--- config.mk ---
export PLATFORM = asap7
export DESIGN_NAME = toggle_event_rx_flat
export DESIGN_NICKNAME = d
export VERILOG_FILES = /design/src/rtl/toggle_link_pkg.sv /design/src/rtl/toggle_event_rx_if.sv /design/src/rtl/sync_chain.sv /design/src/rtl/toggle_event_rx.sv /design/src/flat_wrapper.sv
export SDC_FILE = /design/constraint.sdc
export NUM_CORES = 1
export LEC_CHECK = 0
export ABC_AREA = 1
export BUFFER_PORTS_ARGS = -buffer_cell BUFx4_ASAP7_75t_R
export CORE_MARGIN = 1.2
export CORE_UTILIZATION = 50
export CORNER = WC
export DETAILED_ROUTE_END_ITERATION = 8
export PLACE_DENSITY = 0.71
export SETUP_SLACK_MARGIN = 2.0
export SLEW_MARGIN = 5
export SYNTH_ARGS = -nofsm -noshare
export SYNTH_HDL_FRONTEND = slang
export SYNTH_SLANG_ARGS = --single-unit
export TNS_END_PERCENT = 5
--- constraint.sdc ---
# times in ps, capacitances in fF
create_clock -name clk -period 1160 [get_ports clk]
set_clock_uncertainty 15 [all_clocks]
set_input_delay 174 -clock clk [delete_from_list [all_inputs] [get_ports clk]]
set_output_delay 174 -clock clk [all_outputs]
set_load 1 [all_outputs]
--- src/rtl/toggle_link_pkg.sv ---
// Shared types and default sizing for the toggle-encoded event link.
// Receive FSM: ARM masks edges while the synchronizer settles, RUN detects them.
package toggle_link_pkg;

    typedef enum logic [0:0] {
        ST_ARM = 1'b0,
        ST_RUN = 1'b1
    } state_t;

    localparam int SYNC_STAGES_DEF = 2;
    localparam int CNT_W_DEF       = 8;
    localparam int PEND_W_DEF      = 4;

endpackage

--- src/rtl/toggle_event_rx_if.sv ---
// Event-side bundle of the toggle receiver: pulse, pending-event handshake and counters.
// master = receiver (drives events, samples evt_ready), slave = consumer.
interface toggle_event_rx_if import toggle_link_pkg::*; #(
    parameter int CNT_W  = CNT_W_DEF,
    parameter int PEND_W = PEND_W_DEF
);
    logic              evt_pulse;
    logic              evt_valid;
    logic              evt_ready;
    logic [PEND_W-1:0] pend_cnt;
    logic [CNT_W-1:0]  total_cnt;
    logic              overflow;

    modport master (
        output evt_pulse, evt_valid, pend_cnt, total_cnt, overflow,
        input  evt_ready
    );

    modport slave (
        input  evt_pulse, evt_valid, pend_cnt, total_cnt, overflow,
        output evt_ready
    );
endinterface

--- src/rtl/sync_chain.sv ---
// N-flop synchronizer for a single asynchronous level; latency N cycles, no backpressure.
// Synchronous active-high clear zeroes every stage.
module sync_chain #(
    parameter int N = 2
) (
    input  logic clk,
    input  logic clr,
    input  logic d,
    output logic q
);
    logic [N-1:0] r_sync;

    always_ff @(posedge clk) begin
        if (clr) begin
            r_sync <= '0;
        end else begin
            r_sync <= {r_sync[N-2:0], d};
        end
    end

    assign q = r_sync[N-1];
endmodule

--- src/rtl/toggle_event_rx.sv ---
// Toggle-link receiver: one event per synchronized level change, pulse after SYNC_STAGES+1 cycles.
// Events queue in a saturating pending counter drained one per cycle by evt_valid/evt_ready.
module toggle_event_rx import toggle_link_pkg::*; #(
    parameter int SYNC_STAGES = SYNC_STAGES_DEF,
    parameter int CNT_W       = CNT_W_DEF,
    parameter int PEND_W      = PEND_W_DEF
) (
    input  logic                      clk,
    input  logic                      clr,
    input  logic                      tog_in,
    output logic                      tog_level,
    output logic                      armed,
    toggle_event_rx_if.master         evt
);
    localparam int                ARM_W    = $clog2(SYNC_STAGES + 1);
    localparam logic [ARM_W-1:0]  ARM_LAST = ARM_W'(SYNC_STAGES);
    localparam logic [PEND_W-1:0] PEND_MAX = '1;

    state_t            r_state;
    logic [ARM_W-1:0]  r_arm_cnt;
    logic              r_prev;
    logic              r_pulse;
    logic              r_armed;
    logic              r_ovf;
    logic [PEND_W-1:0] r_pend;
    logic [CNT_W-1:0]  r_total;

    logic w_level;
    logic w_edge;
    logic w_valid;
    logic w_acc;

    sync_chain #(.N(SYNC_STAGES)) u_sync (
        .clk (clk),
        .clr (clr),
        .d   (tog_in),
        .q   (w_level)
    );

    // prev tracks the level during ARM too, so a level already present at release is absorbed
    assign w_edge  = (r_state == ST_RUN) && (w_level ^ r_prev);
    assign w_valid = (r_pend != '0);
    assign w_acc   = w_valid && evt.evt_ready;

    always_ff @(posedge clk) begin
        if (clr) begin
            r_state   <= ST_ARM;
            r_arm_cnt <= '0;
            r_prev    <= 1'b0;
            r_pulse   <= 1'b0;
            r_armed   <= 1'b0;
            r_ovf     <= 1'b0;
            r_pend    <= '0;
            r_total   <= '0;
        end else begin
            r_prev  <= w_level;
            r_pulse <= w_edge;

            case (r_state)
                ST_ARM: begin
                    if (r_arm_cnt == ARM_LAST) begin
                        r_state   <= ST_RUN;
                        r_armed   <= 1'b1;
                        r_arm_cnt <= '0;
                    end else begin
                        r_arm_cnt <= r_arm_cnt + ARM_W'(1);
                    end
                end
                default: begin
                    r_state <= ST_RUN;
                end
            endcase

            if (w_edge) begin
                r_total <= r_total + CNT_W'(1);
            end

            // an edge with a simultaneous accept leaves the count untouched, even when full
            if (w_edge && !w_acc) begin
                if (r_pend == PEND_MAX) begin
                    r_ovf <= 1'b1;
                end else begin
                    r_pend <= r_pend + PEND_W'(1);
                end
            end else if (w_acc && !w_edge) begin
                r_pend <= r_pend - PEND_W'(1);
            end
        end
    end

    assign tog_level     = w_level;
    assign armed         = r_armed;
    assign evt.evt_pulse = r_pulse;
    assign evt.evt_valid = w_valid;
    assign evt.pend_cnt  = r_pend;
    assign evt.total_cnt = r_total;
    assign evt.overflow  = r_ovf;
endmodule

--- src/flat_wrapper.sv ---
// flat-port wrapper written by rule: the top's interface ports become plain ports
module toggle_event_rx_flat import toggle_link_pkg::*;
#(
    parameter int SYNC_STAGES = SYNC_STAGES_DEF,
    parameter int CNT_W       = CNT_W_DEF,
    parameter int PEND_W      = PEND_W_DEF
)
  (clk, clr, tog_in, tog_level, armed, evt_evt_pulse, evt_evt_valid, evt_pend_cnt, evt_total_cnt, evt_overflow, evt_evt_ready);
  toggle_event_rx_if #(.CNT_W(CNT_W), .PEND_W(PEND_W)) evt_i ();
  input  logic clk;
  input  logic clr;
  input  logic tog_in;
  output logic tog_level;
  output logic armed;
  output wire logic [$bits(evt_i.evt_pulse)-1:0] evt_evt_pulse;
  output wire logic [$bits(evt_i.evt_valid)-1:0] evt_evt_valid;
  output wire logic [$bits(evt_i.pend_cnt)-1:0] evt_pend_cnt;
  output wire logic [$bits(evt_i.total_cnt)-1:0] evt_total_cnt;
  output wire logic [$bits(evt_i.overflow)-1:0] evt_overflow;
  input wire logic [$bits(evt_i.evt_ready)-1:0] evt_evt_ready;
  assign evt_evt_pulse = evt_i.evt_pulse;
  assign evt_evt_valid = evt_i.evt_valid;
  assign evt_pend_cnt = evt_i.pend_cnt;
  assign evt_total_cnt = evt_i.total_cnt;
  assign evt_overflow = evt_i.overflow;
  assign evt_i.evt_ready = evt_evt_ready;
  toggle_event_rx #(.SYNC_STAGES(SYNC_STAGES), .CNT_W(CNT_W), .PEND_W(PEND_W)) u_core (.clk(clk), .clr(clr), .tog_in(tog_in), .tog_level(tog_level), .armed(armed), .evt(evt_i));
endmodule
# Yosys cells after proc, flatten, opt, wreduce, memory -nomap -nowiden
# Cells that the tools add are included.
classes:
  addsub: 4
  mul: 0
  div_mod_pow: 0
  order_cmp: 0
  n_eq_ne: 3
  shifts: 0
  mux: 6
  bitwise: 2
  reduce_logical: 11
ops:
  columns: ["cell", "count"]
  rows:
  - ["$mux 4", 3]
  - ["$add 8x1->8 const B", 1]
  - ["$reduce_and 2->1", 3]
  - ["$add 4x1->4 const B", 1]
  - ["$eq 4x4->1 const B", 1]
  - ["$logic_and 1x1->1", 4]
  - ["$reduce_bool 4->1", 1]
  - ["$sub 4x1->4 const B", 1]
  - ["$add 2x1->2 const B", 1]
  - ["$eq 2x2->1 const B", 1]
  - ["$logic_not 1->1", 2]
  - ["$mux 1", 2]
  - ["$mux 2", 1]
  - ["$ne 2x2->1 const B", 1]
  - ["$reduce_bool 2->1", 1]
  - ["$not 1->1", 1]
  - ["$xor 1x1->1", 1]
word_totals:
  regBits: 21
  latchBits: 0
  ramBits: 0
  mem_bits_ro: 0
  in_bits: 4
  out_inout_bits: 17
  wordCells: 35
  mem_count: 0

# Logic depth before layout (Yosys ltp)
# Gate-level depths: netlist of run 1.
depth:
  depth_word: 6
  mapped_depth: 8
  ltp_nobuf: 8

# By module
# From an unflattened synthesis of run 1, not the netlist that was laid out.
unflattened:
  hier_cells: 127
  area_unflattened_um2: 15.499
by_module_without_submodules:
  columns: ["module", "instances", "cells_each", "area_each_um2", "seq_area_each_um2"]
  rows:
  - ["toggle_event_rx", 1, 121, 14.522, 5.540]
  - ["sync_chain", 1, 6, 0.977, 0.583]

# Least setup slack after synthesis of run 1
# OpenSTA, ideal clock, no wires.
synth_timing:
  path_kind: "input-to-reg"
  startpoint: "input clr"
  endpoint: "register u_core.r_pend[0], in the netlist u_core.evt.pend_cnt[0]"
  setup_ps: 28.6
  arrival_ps: 367.0
  t_required_ps: 1116.4
  setup_slack_ps: 749.4
  cell_stages: 5
  n_path_buf: 2
  cell_sequence: "BUFx2 -> INVx1 -> BUFx2 -> OA21x2 -> OA21x2"
synth_lines:
  columns: ["element", "line", "text"]
  rows:
  - ["from (decl)", "flat_wrapper.sv:11", "input logic clr;"]
  - ["to (signal assigned)", "toggle_event_rx.sv:83", "r_pend <= r_pend + PEND_W'(1);"]
  - ["to (signal assigned)", "toggle_event_rx.sv:86", "r_pend <= r_pend - PEND_W'(1);"]
  - ["to (decl)", "toggle_event_rx.sv:25", "logic [PEND_W-1:0] r_pend;"]

# Worst setup path after layout of run 1
layout_timing:
  startpoint: "register u_core.r_pend[0], in the netlist u_core.evt.pend_cnt[0]"
  endpoint: "output evt_evt_valid"
layout_between:
  elab_chain_cells: 1
layout_rtl:
  columns: ["element", "line", "text"]
  rows:
  - ["$reduce_bool 4->1", "toggle_event_rx.sv:42", "assign w_valid = (r_pend != '0);"]
  - ["to (decl)", "flat_wrapper.sv:16", "output wire logic [$bits(evt_i.evt_valid)-1:0] evt_evt_valid;"]
# Every way passes these cells.

==> results of run 1 <==
cells by family after synthesis:
group                      Yosys count
buffers and inverters               28
AOI/OAI and AO/OA                   30
xor gates and xnor gates             6
and+or+nand+nor                     42
DFF                                 21
adders and majority gates            1
cell type report:
cell class,instances,share of cell area [%]
clock buffer,4,1.49
inverter,23,5.58
multi-input combinational,79,45.4
sequential,21,31.2
tap,40,5.95
timing repair buffer,20,10.4
layout by cell type (no fill, tap or decap):
cell type and count:
NOR3x1 1, OR2x6 1, XOR2x2 5, BUFx2 4, AND2x2 6, AO21x1 7, AND3x1 2, NAND2x2 2
AOI21x1 9, OAI21x1 7, INVx2 6, AND2x4 2, OR2x2 2, MAJx2 1, AND4x2 1, AND2x6 1
NAND2x1 6, OA21x2 5, OA211x2 2, NOR2x1 12, INVx1 17, NOR2x2 3, NAND3x1 3, BUFx4 20
DFFHQNx1 21, XNOR2x2 1
power groups by stage:
stage | Clock [uW] | Combinational (uW) | Sequential [uW]
after floorplan | 0 | 21.4 | 24.2
after global placement | 0 | 25.5 | 25.1
after detailed placement | 0 | 25.8 | 25.2
after CTS | 7.81 | 25.8 | 24.4
after global routing | 8.24 | 27.1 | 24.7
final | 7.56 | 25.6 | 24.4
routing by layer:
metal | up-vias | global-route usage (%) | share of wire (%)
M3 | 28 | 9.78 | 48
M4 | 16 | 1.71 | 5.4
M7 | - | 0 | 0
M5 | 0 | 2.25 | 5.8
M1 | 434 | - | -
M6 | 0 | 0 | 0
M2 | 523 | 9.75 | 40
worst paths after layout:
kind / startpoint / endpoint / slack (ps) / depth (start not counted)
max: u_core.evt.pend_cnt[0]$_SDFFE_PP0P_ / evt_evt_valid / 654 / 4
min: u_core.u_sync.r_sync[0]$_SDFF_PP0_ / u_core.u_sync.r_sync[1]$_SDFF_PP0_ / 53 / 1
max reg2reg: u_core.u_sync.r_sync[1]$_SDFF_PP0_ / u_core.evt.total_cnt[4]$_SDFFE_PP0P_ / 744 / 8
min reg2reg: u_core.u_sync.r_sync[0]$_SDFF_PP0_ / u_core.u_sync.r_sync[1]$_SDFF_PP0_ / 53 / 1
through the flow:
stage	setup slack (ps)	instance area, sq um	power (uW)	hold slack, ps	instances
floorplan	749	16.5	45.5	56.7	128
global placement	726	19.3	50.6	58.0	183
detailed placement	722	19.3	51.0	58.7	183
CTS	653	19.6	58.1	53.0	187
global route	638	19.6	60.0	55.9	187
finish	654	19.6	57.6	53.1	187
flip-flops by register name, summed over array words and instances (netlist names):
| signal | cells |
|---|---|
| u_core.armed | 1 |
| u_core.evt.evt_pulse | 1 |
| u_core.evt.overflow | 1 |
| u_core.evt.pend_cnt | 4 |
| u_core.evt.total_cnt | 8 |
| u_core.r_arm_cnt | 2 |
| u_core.r_prev | 1 |
| u_core.r_state | 1 |
| u_core.u_sync.r_sync | 2 |
worst max-delay path, stage by stage (launching register included):
cell	delay [ps]
DFFHQNx1	113
INVx2	37
NOR2x1	35
NAND2x1	21
BUFx4	42
==> results.py, run 1 <==
metrics = {
    "route": {
        "m2Wirelength_microns": 97,
        "m4_length_microns": 13,
        "routed_wl_microns": 240,
        "wl_m3_microns": 115,
        "drcViolationCount": 0,
        "drtPass1Iterations": 3,
        "wl_per_cell_microns": 1.28,
        "dr_total_vias": 1001,
        "postRouteAntennaNets": 0,
        "drt_iter0_markers": 14,
        "avgViaCountPerCell": 5.35,
    },
    "power": {
        "power.density_mw_per_mm2": 2940,
        "power_switching_uw": 20.0,
        "irDropWorstVdd_v": 0.00183,
        "p_leak_uw": 0.276,
        "p_clk_share_pct": 13.1,
        "internal-power_uw": 37.3,
        "p_sw_share_pct": 34.8,
        "combPwrFrac_pct": 44.5,
        "seq_power_share_pct": 42.3,
    },
    "die": {
        "die-area_sq_um": 66.3,
        "initial_core_util_pct": 53.9,
        "rows": 20,
        "num_io_pins": 21,
        "die_w_microns": 8.14,
        "die_y_microns": 8.14,
        "core_area_sq_um": 30.6,
    },
    "setup_path": {
        "cp.arrival_ps": 317,
        "required_ps": 971,
        "path_class": "reg2out",
        "startpoint_type": "register",
        "path_max_fanout": 5,
        "cp-end-kind": "output pin",
    },
    "timing": {
        "fin_crit_ps": 506,
        "slew_viol_final": 0,
        "setup_tns_ps": 0,
        "worst_pin_slew_ps": 146,
        "clock.fmax_ghz": 1.98,
        "fin_crit_sh_pct": 43.6,
        "max_slew_margin_pct": 54.5,
        "finalSetupViolCount": 0,
        "finalHoldViolCount": 0,
        "rsz0062_at_grt": "no",
    },
    "logic_synthesis": {
        "yosys_warnings": 1,
        "synth_flop_cell": "DFFHQNx1",
        "async_flop_share_pct": 0,
        "synthSimpleGateAreaFrac_pct": 27.8,
        "yosys-top-cells-area": "DFFHQNx1, AOI21x1, NOR2x1",
        "avgSynthCellArea_sq_um": 0.129,
        "yosysSeqAreaShare_pct": 37.1,
        "synth_top_area_share_pct": 37.1,
        "syn-num-nets": 132,
        "synthTopCellsByCount": "DFFHQNx1, INVx1, NOR2x1",
        "syn-cell-area_sq_um": 16.5,
        "syn_inst": 128,
        "synth.most_common_cell": "DFFHQNx1",
        "synth_comb_area_leader": "simple AND/OR/NAND/NOR gates",
        "synth-adder-area-share_pct": 0.796,
        "synth_xor_area_share_pct": 5.84,
        "synth.distinct_cells": 26,
        "ys_ff_latch": 21,
        "synth_compound_area_share_pct": 19.5,
        "yosysTopAreaCell": "DFFHQNx1",
    },
    "cells_and_area": {
        "num-nets-final": 152,
        "multi_input_area_sq_um": 8.89,
        "seq_area_sq_um": 6.12,
        "filler_cell_count": 164,
        "diodes": 0,
        "syn2layout_area_growth_pct": 18.9,
        "fin_util_pct": 64.0,
        "drive_gt1_share_pct": 42.2,
    },
    "global_routing": {
        "grt_max_degree": 13,
        "overflow": 0,
        "grt_pass1_vias": 1052,
        "grt_pass1_wl_microns": 420,
        "track_usage_pct": 4.81,
    },
    "clock_network": {
        "root_buffer": "BUFx2",
        "path_clk_slew_ps": 52,
        "cts.repair.resized": 0,
        "hold_buffers": 0,
        "clk_latency_ps": 69,
        "postCtsSetupBuffers": 0,
        "numCtsBuffers": 3,
        "cts_sinks": 21,
        "h-tree-depth": 1,
        "cts_tree": "built",
        "clockBufferDepth": 2,
    },
    "worst_hold_path": {
        "hp-class": "reg2reg",
    },
    "placed_design": {
        "gp_congestion": 0.459,
        "place_hpwl_microns": 199,
        "port_buffers": 20,
    },
    "flow_run": {
        "maxCapViolations": 0,
    },
    "run_status": {
        "status": "finished clean",
    },
}
Note: power is estimated with default switching activity, not from simulation.
==> run 2, diff against run 1 <==
clock period = 490 ps   (was 1160 ps; I/O delays follow)
==> run 2 against run 1 <==
Compared with the run above: first-iteration DRC count increased by 71%; non-clock buffer count unchanged; sequential power increased by 140%; critical endpoint is now u_core.evt.total_cnt[4]$_SDFFE_PP0P_; register-to-register slack got worse by 660 ps; highest routed layer unchanged; largest power group unchanged; clock power increased to 3.1 times the previous value; global-route usage decreased by 0.32 points; largest cell class unchanged; utilization increased by 0.43 points; hold slack got worse by 37 ps; sequential share of layout area decreased by 0.21 points; total power increased by 150%.
==> results.py, run 2 (synthesis gave the netlist of run 1 again) <==
metrics = {
    "placed_design": {
        "place_area_sq_um": 19.3,
        "gp_congestion": 0.457,
        "place_hpwl_microns": 190,
        "port_buffers": 20,
        "place_inst": 183,
    },
    "cells_and_area": {
        "largest_register_ff_count": 8,
        "stdcell_count": 187,
        "num-nets-final": 152,
        "drive_gt1_share_pct": 42.2,
        "diodes": 0,
        "syn2layout_area_growth_pct": 19.7,
        "final_cell_mix": "DFFHQNx1, BUFx4, INVx1",
        "final_common_cell": "DFFHQNx1",
        "fin_area_sq_um": 19.7,
    },
    "die": {
        "rows": 20,
        "num_io_pins": 21,
        "die_y_microns": 8.14,
        "core_area_sq_um": 30.6,
        "initial_core_util_pct": 53.9,
        "die_w_microns": 8.14,
        "die-area_sq_um": 66.3,
    },
    "power": {
        "power.density_mw_per_mm2": 7170,
        "p_leak_uw": 0.279,
        "p_clk_share_pct": 16.8,
        "seq_power_share_pct": 40.6,
        "total_power_uw": 142,
        "irDropWorstVdd_v": 0.00313,
        "internal-power_uw": 93.5,
        "combPwrFrac_pct": 42.5,
        "p_sw_share_pct": 33.8,
        "power_switching_uw": 47.9,
    },
    "clock_network": {
        "postCtsSetupBuffers": 0,
        "path_clk_slew_ps": 56,
        "hold_buffers": 0,
        "clockBufferDepth": 2,
        "numCtsBuffers": 3,
        "root_buffer": "BUFx2",
        "h-tree-depth": 1,
        "cts.repair.resized": 0,
        "clk_latency_ps": 70,
        "cts_tree": "built",
        "cts_sinks": 21,
    },
    "setup_path": {
        "cpPeakStageDelay_ps": 111,
        "cp-end-kind": "register",
        "cp_common_cell": "NOR2x2",
        "cp.arrival_ps": 443,
        "startpoint_type": "register",
        "path_max_fanout": 9,
        "cpMaxStageDelayCell": "DFFHQNx1",
        "worstPathCellList": "OR2x6, NAND2x2, NOR2x2, AND2x4, NAND2x2, NOR2x2, AND2x4, NOR2x2",
        "rrSetupSlack_ps": 81,
        "path_class": "reg2reg",
        "required_ps": 524,
    },
    "timing": {
        "max_slew_margin_pct": 53.3,
        "fin_crit_sh_pct": 83.5,
        "slew_viol_final": 0,
        "finalHoldViolCount": 0,
        "fin_crit_ps": 409,
        "fin_hold_ws_ps": 15.9,
        "worst_pin_slew_ps": 149,
        "rsz0062_at_grt": "no",
        "setup_tns_ps": 0,
        "clock.fmax_ghz": 2.44,
        "finalSetupViolCount": 0,
    },
    "flow_run": {
        "maxCapViolations": 0,
    },
    "route": {
        "drtPass1Iterations": 2,
        "wl_per_cell_microns": 1.22,
        "dr_total_vias": 1006,
        "drt_iter0_markers": 24,
        "routed_wl_microns": 229,
        "avgViaCountPerCell": 5.38,
        "drcViolationCount": 0,
        "postRouteAntennaNets": 0,
    },
    "global_routing": {
        "grt_pass1_vias": 987,
        "overflow": 0,
        "grt_pass1_wl_microns": 400,
        "track_usage_pct": 4.49,
        "grt_max_degree": 13,
    },
    "worst_hold_path": {
        "hp-class": "in2reg",
    },
    "run_status": {
        "status": "finished clean",
    },
}
-- run 2: changes by cell type in the layout (fill, tap and decap cells not counted) --
cell | before | now
BUFx10 | 0 | 1
BUFx2 | 4 | 3
-- run 2: critical path, delay by kind of cell, from the launching register on --
family | cells | cell delay, ps
flip-flops | 1 | 111
AND/OR/NAND/NOR | 8 | 261
-- run 2: layer usage --
layer	track usage, %	wire length, microns
M7	0	0
M6	0	0
M5	1.75	9
M4	1.59	14
M3	8.62	105
M2	10.0	99
-- run 2: cell type report --
cell class	instances	area (sq um)
clock buffers	4	0.423
fillers	179	10.9
repair buffers	20	2.04
flip-flops and latches	21	6.12
well taps	40	1.17
inverters	23	1.09
multi-input cells	79	8.89
-- run 2: path summary, 6_finish.rpt --
| check | startpoint | cells past startpoint | endpoint |
|---|---|---|---|
| setup / recovery | u_core.u_sync.r_sync[1]$_SDFF_PP0_ | 8 | u_core.evt.total_cnt[4]$_SDFFE_PP0P_ |
| hold reg to reg | u_core.u_sync.r_sync[0]$_SDFF_PP0_ | 1 | u_core.u_sync.r_sync[1]$_SDFF_PP0_ |
| setup reg to reg | u_core.u_sync.r_sync[1]$_SDFF_PP0_ | 8 | u_core.evt.total_cnt[4]$_SDFFE_PP0P_ |
| hold / removal | clr | 2 | u_core.evt.total_cnt[6]$_SDFFE_PP0P_ |
-- run 2: through the flow --
| step | setup slack, ps | util, % |
|---|---|---|
| after global routing | 65.4 | 64.5 |
| final | 80.6 | 64.5 |
| after CTS | 77.5 | 64.5 |
| after floorplan | 101 | - |
| after global placement | 93.8 | 63.1 |
| after detailed placement | 86.5 | 63.1 |
-- run 2: power groups by stage --
stage | combinational, uW | sequential (uW) | clock, uW
after floorplan | 50.3 | 57.1 | 0
after global placement | 59.9 | 59.4 | 0
after detailed placement | 60.5 | 59.5 | 0
after CTS | 60.7 | 57.6 | 24.2
after global routing | 63.6 | 58.2 | 25.3
final | 60.2 | 57.6 | 23.8
==> run 3, diff against run 2 <==
clock period = 395 ps   (was 490 ps; I/O delays follow)
==> run 3 against run 2 <==
Compared with the run above: combinational power increased by 44%; maximum frequency is 7.9% higher; total power grew 30%; worst setup slack got worse by 65 ps; sequential share of layout area fell by 1.4 points; global-route usage is 0.39 points higher; largest cell class unchanged; largest power group unchanged; non-clock buffer count increased by 11.
==> results.py, run 3 (synthesis gave the netlist of run 1 again) <==
metrics = {
    "setup_path": {
        "cpMaxStageDelayCell": "DFFHQNx1",
        "required_ps": 434,
        "worstPathCellList": "BUFx3, NAND2x1, OAI21x1, XNOR2x2, AOI21x1, OAI21x1, AOI21x1",
        "path_class": "reg2reg",
        "cpPeakStageDelay_ps": 98,
        "r2r_start": "u_core.evt.pend_cnt[0]$_SDFFE_PP0P_",
        "critPathTopFamily": "compound AO/OA/AOI/OAI gates",
        "r2r-end": "u_core.evt.pend_cnt[1]$_SDFFE_PP0P_",
        "cp-end-kind": "register",
        "worst-path-buf-inv": 1,
        "path_max_fanout": 4,
        "startpoint_type": "register",
        "crit_start": "u_core.evt.pend_cnt[0]$_SDFFE_PP0P_",
        "cp.arrival_ps": 419,
        "rrSetupSlack_ps": 15,
        "r2r_cells": 7,
    },
    "route": {
        "postRouteAntennaNets": 0,
        "dr_total_vias": 1067,
        "wl_m3_microns": 121,
        "drtPass1Iterations": 2,
        "drt_iter0_markers": 8,
        "avgViaCountPerCell": 5.39,
        "wl_per_cell_microns": 1.27,
        "m4_length_microns": 17,
        "drcViolationCount": 0,
        "m2Wirelength_microns": 98,
        "routed_wl_microns": 251,
    },
    "cells_and_area": {
        "diodes": 0,
        "num-nets-final": 163,
        "drive_gt1_share_pct": 47.5,
        "syn2layout_area_growth_pct": 25.3,
        "seq_area_sq_um": 6.12,
        "largest_register_ff_count": 8,
        "final_common_cell": "DFFHQNx1",
        "final_cell_mix": "DFFHQNx1, BUFx4, INVx1",
        "multi_input_area_sq_um": 8.95,
        "filler_cell_count": 174,
    },
    "die": {
        "num_io_pins": 21,
        "core_area_sq_um": 30.6,
        "die_y_microns": 8.14,
        "rows": 20,
        "initial_core_util_pct": 53.9,
        "die_w_microns": 8.14,
        "die-area_sq_um": 66.3,
    },
    "timing": {
        "finalHoldViolCount": 0,
        "worst_pin_slew_ps": 76.2,
        "clock.fmax_ghz": 2.63,
        "fin_crit_sh_pct": 96.1,
        "finalSetupViolCount": 0,
        "setup_tns_ps": 0,
        "rsz0062_at_grt": "no",
        "max_slew_margin_pct": 76.2,
        "fin_crit_ps": 380,
        "slew_viol_final": 0,
    },
    "clock_network": {
        "path_clk_slew_ps": 57,
        "clockBufferDepth": 2,
        "clk_latency_ps": 71,
        "cts_tree": "built",
        "root_buffer": "BUFx2",
        "numCtsBuffers": 3,
        "h-tree-depth": 1,
        "cts_sinks": 21,
    },
    "power": {
        "internal-power_uw": 122,
        "combPwrFrac_pct": 47.0,
        "total_power_uw": 184,
        "p_leak_uw": 0.296,
        "power_switching_uw": 62.4,
        "p_sw_share_pct": 33.9,
        "seq_power_share_pct": 36.9,
        "p_clk_share_pct": 16.0,
        "power.density_mw_per_mm2": 8920,
        "irDropWorstVdd_v": 0.00461,
    },
    "global_routing": {
        "grt_pass1_vias": 1051,
        "grt_max_degree": 13,
        "grt_pass1_wl_microns": 428,
        "track_usage_pct": 4.89,
        "overflow": 0,
    },
    "worst_hold_path": {
        "min_to": "u_core.evt.total_cnt[7]$_SDFFE_PP0P_",
        "worstHoldStart": "clr",
        "hp-class": "in2reg",
        "min_path_cells": 3,
    },
    "placed_design": {
        "place_hpwl_microns": 202,
        "port_buffers": 20,
        "gp_congestion": 0.461,
    },
    "flow_run": {
        "maxCapViolations": 0,
    },
    "run_status": {
        "status": "finished clean",
    },
}
[run 3: changes by cell type in the layout (fill, tap and decap cells not counted), sizes merged]
| cell | change |
|---|---|
| BUF | +11 |
[run 3: worst max path at each step]
stage | end | depth (start not counted)
after floorplan | u_core.evt.total_cnt[4]$_SDFFE_PP0P_ | 8
after global placement | u_core.evt.pend_cnt[1]$_SDFFE_PP0P_ | 7
after detailed placement | u_core.evt.pend_cnt[1]$_SDFFE_PP0P_ | 7
after CTS | evt_evt_valid | 4
after global routing | evt_evt_valid | 4
final | u_core.evt.pend_cnt[1]$_SDFFE_PP0P_ | 7
[run 3: through the flow]
step	utilization [%]	instances	hold slack [ps]	instance area, sq um	setup WS [ps]
floorplan	-	128	55.2	16.5	5.81
global placement	64.8	190	57.1	19.8	26.1
detailed placement	64.8	190	57.7	19.8	24.4
CTS	66.7	196	4.67	20.4	5.04
global route	67.5	198	18.5	20.7	2.51
finish	67.5	198	22.7	20.7	15.4
[run 3: cell type report]
cell class,instances,area share [%]
Tap cell,40,5.65
Clock buffer,4,2.05
Inverter,23,5.36
Sequential cell,21,29.6
Multi-Input combinational cell,79,43.3
Timing Repair Buffer,31,14.0
[run 3: timing repair]
action	in CTS	in global routing
hold buffers	1	1
endpoints found under the setup margin	1	3
setup buffers	1	1
pin swaps	0	2
endpoints found under the hold margin	2	1
gates resized for setup	0	4
[run 3: worst min-delay path, cell delays in order]
cell and delay (ps):
BUFx2 19, BUFx4 43, AOI21x1 16
[run 3: metal layers]
| metal | up-vias | global-route usage, % | part of all wire, % |
|---|---|---|---|
| M5 | 0 | 2.37 | 5.2 |
| M6 | 0 | 0 | 0 |
| M4 | 16 | 2.14 | 6.8 |
| M7 | - | 0 | 0 |
| M1 | 456 | - | - |
| M2 | 557 | 9.85 | 39 |
| M3 | 38 | 9.59 | 48 |
[run 3: power groups by stage]
| stage | logic, uW | clock network, uW | registers [uW] |
|---|---|---|---|
| after floorplan | 62.4 | 0 | 70.8 |
| after global placement | 79.7 | 0 | 71.6 |
| after detailed placement | 80.5 | 0 | 71.6 |
| after CTS | 83.1 | 30.3 | 68.4 |
| after global routing | 91.2 | 31.6 | 68.7 |
| final | 86.7 | 29.6 | 68.1 |
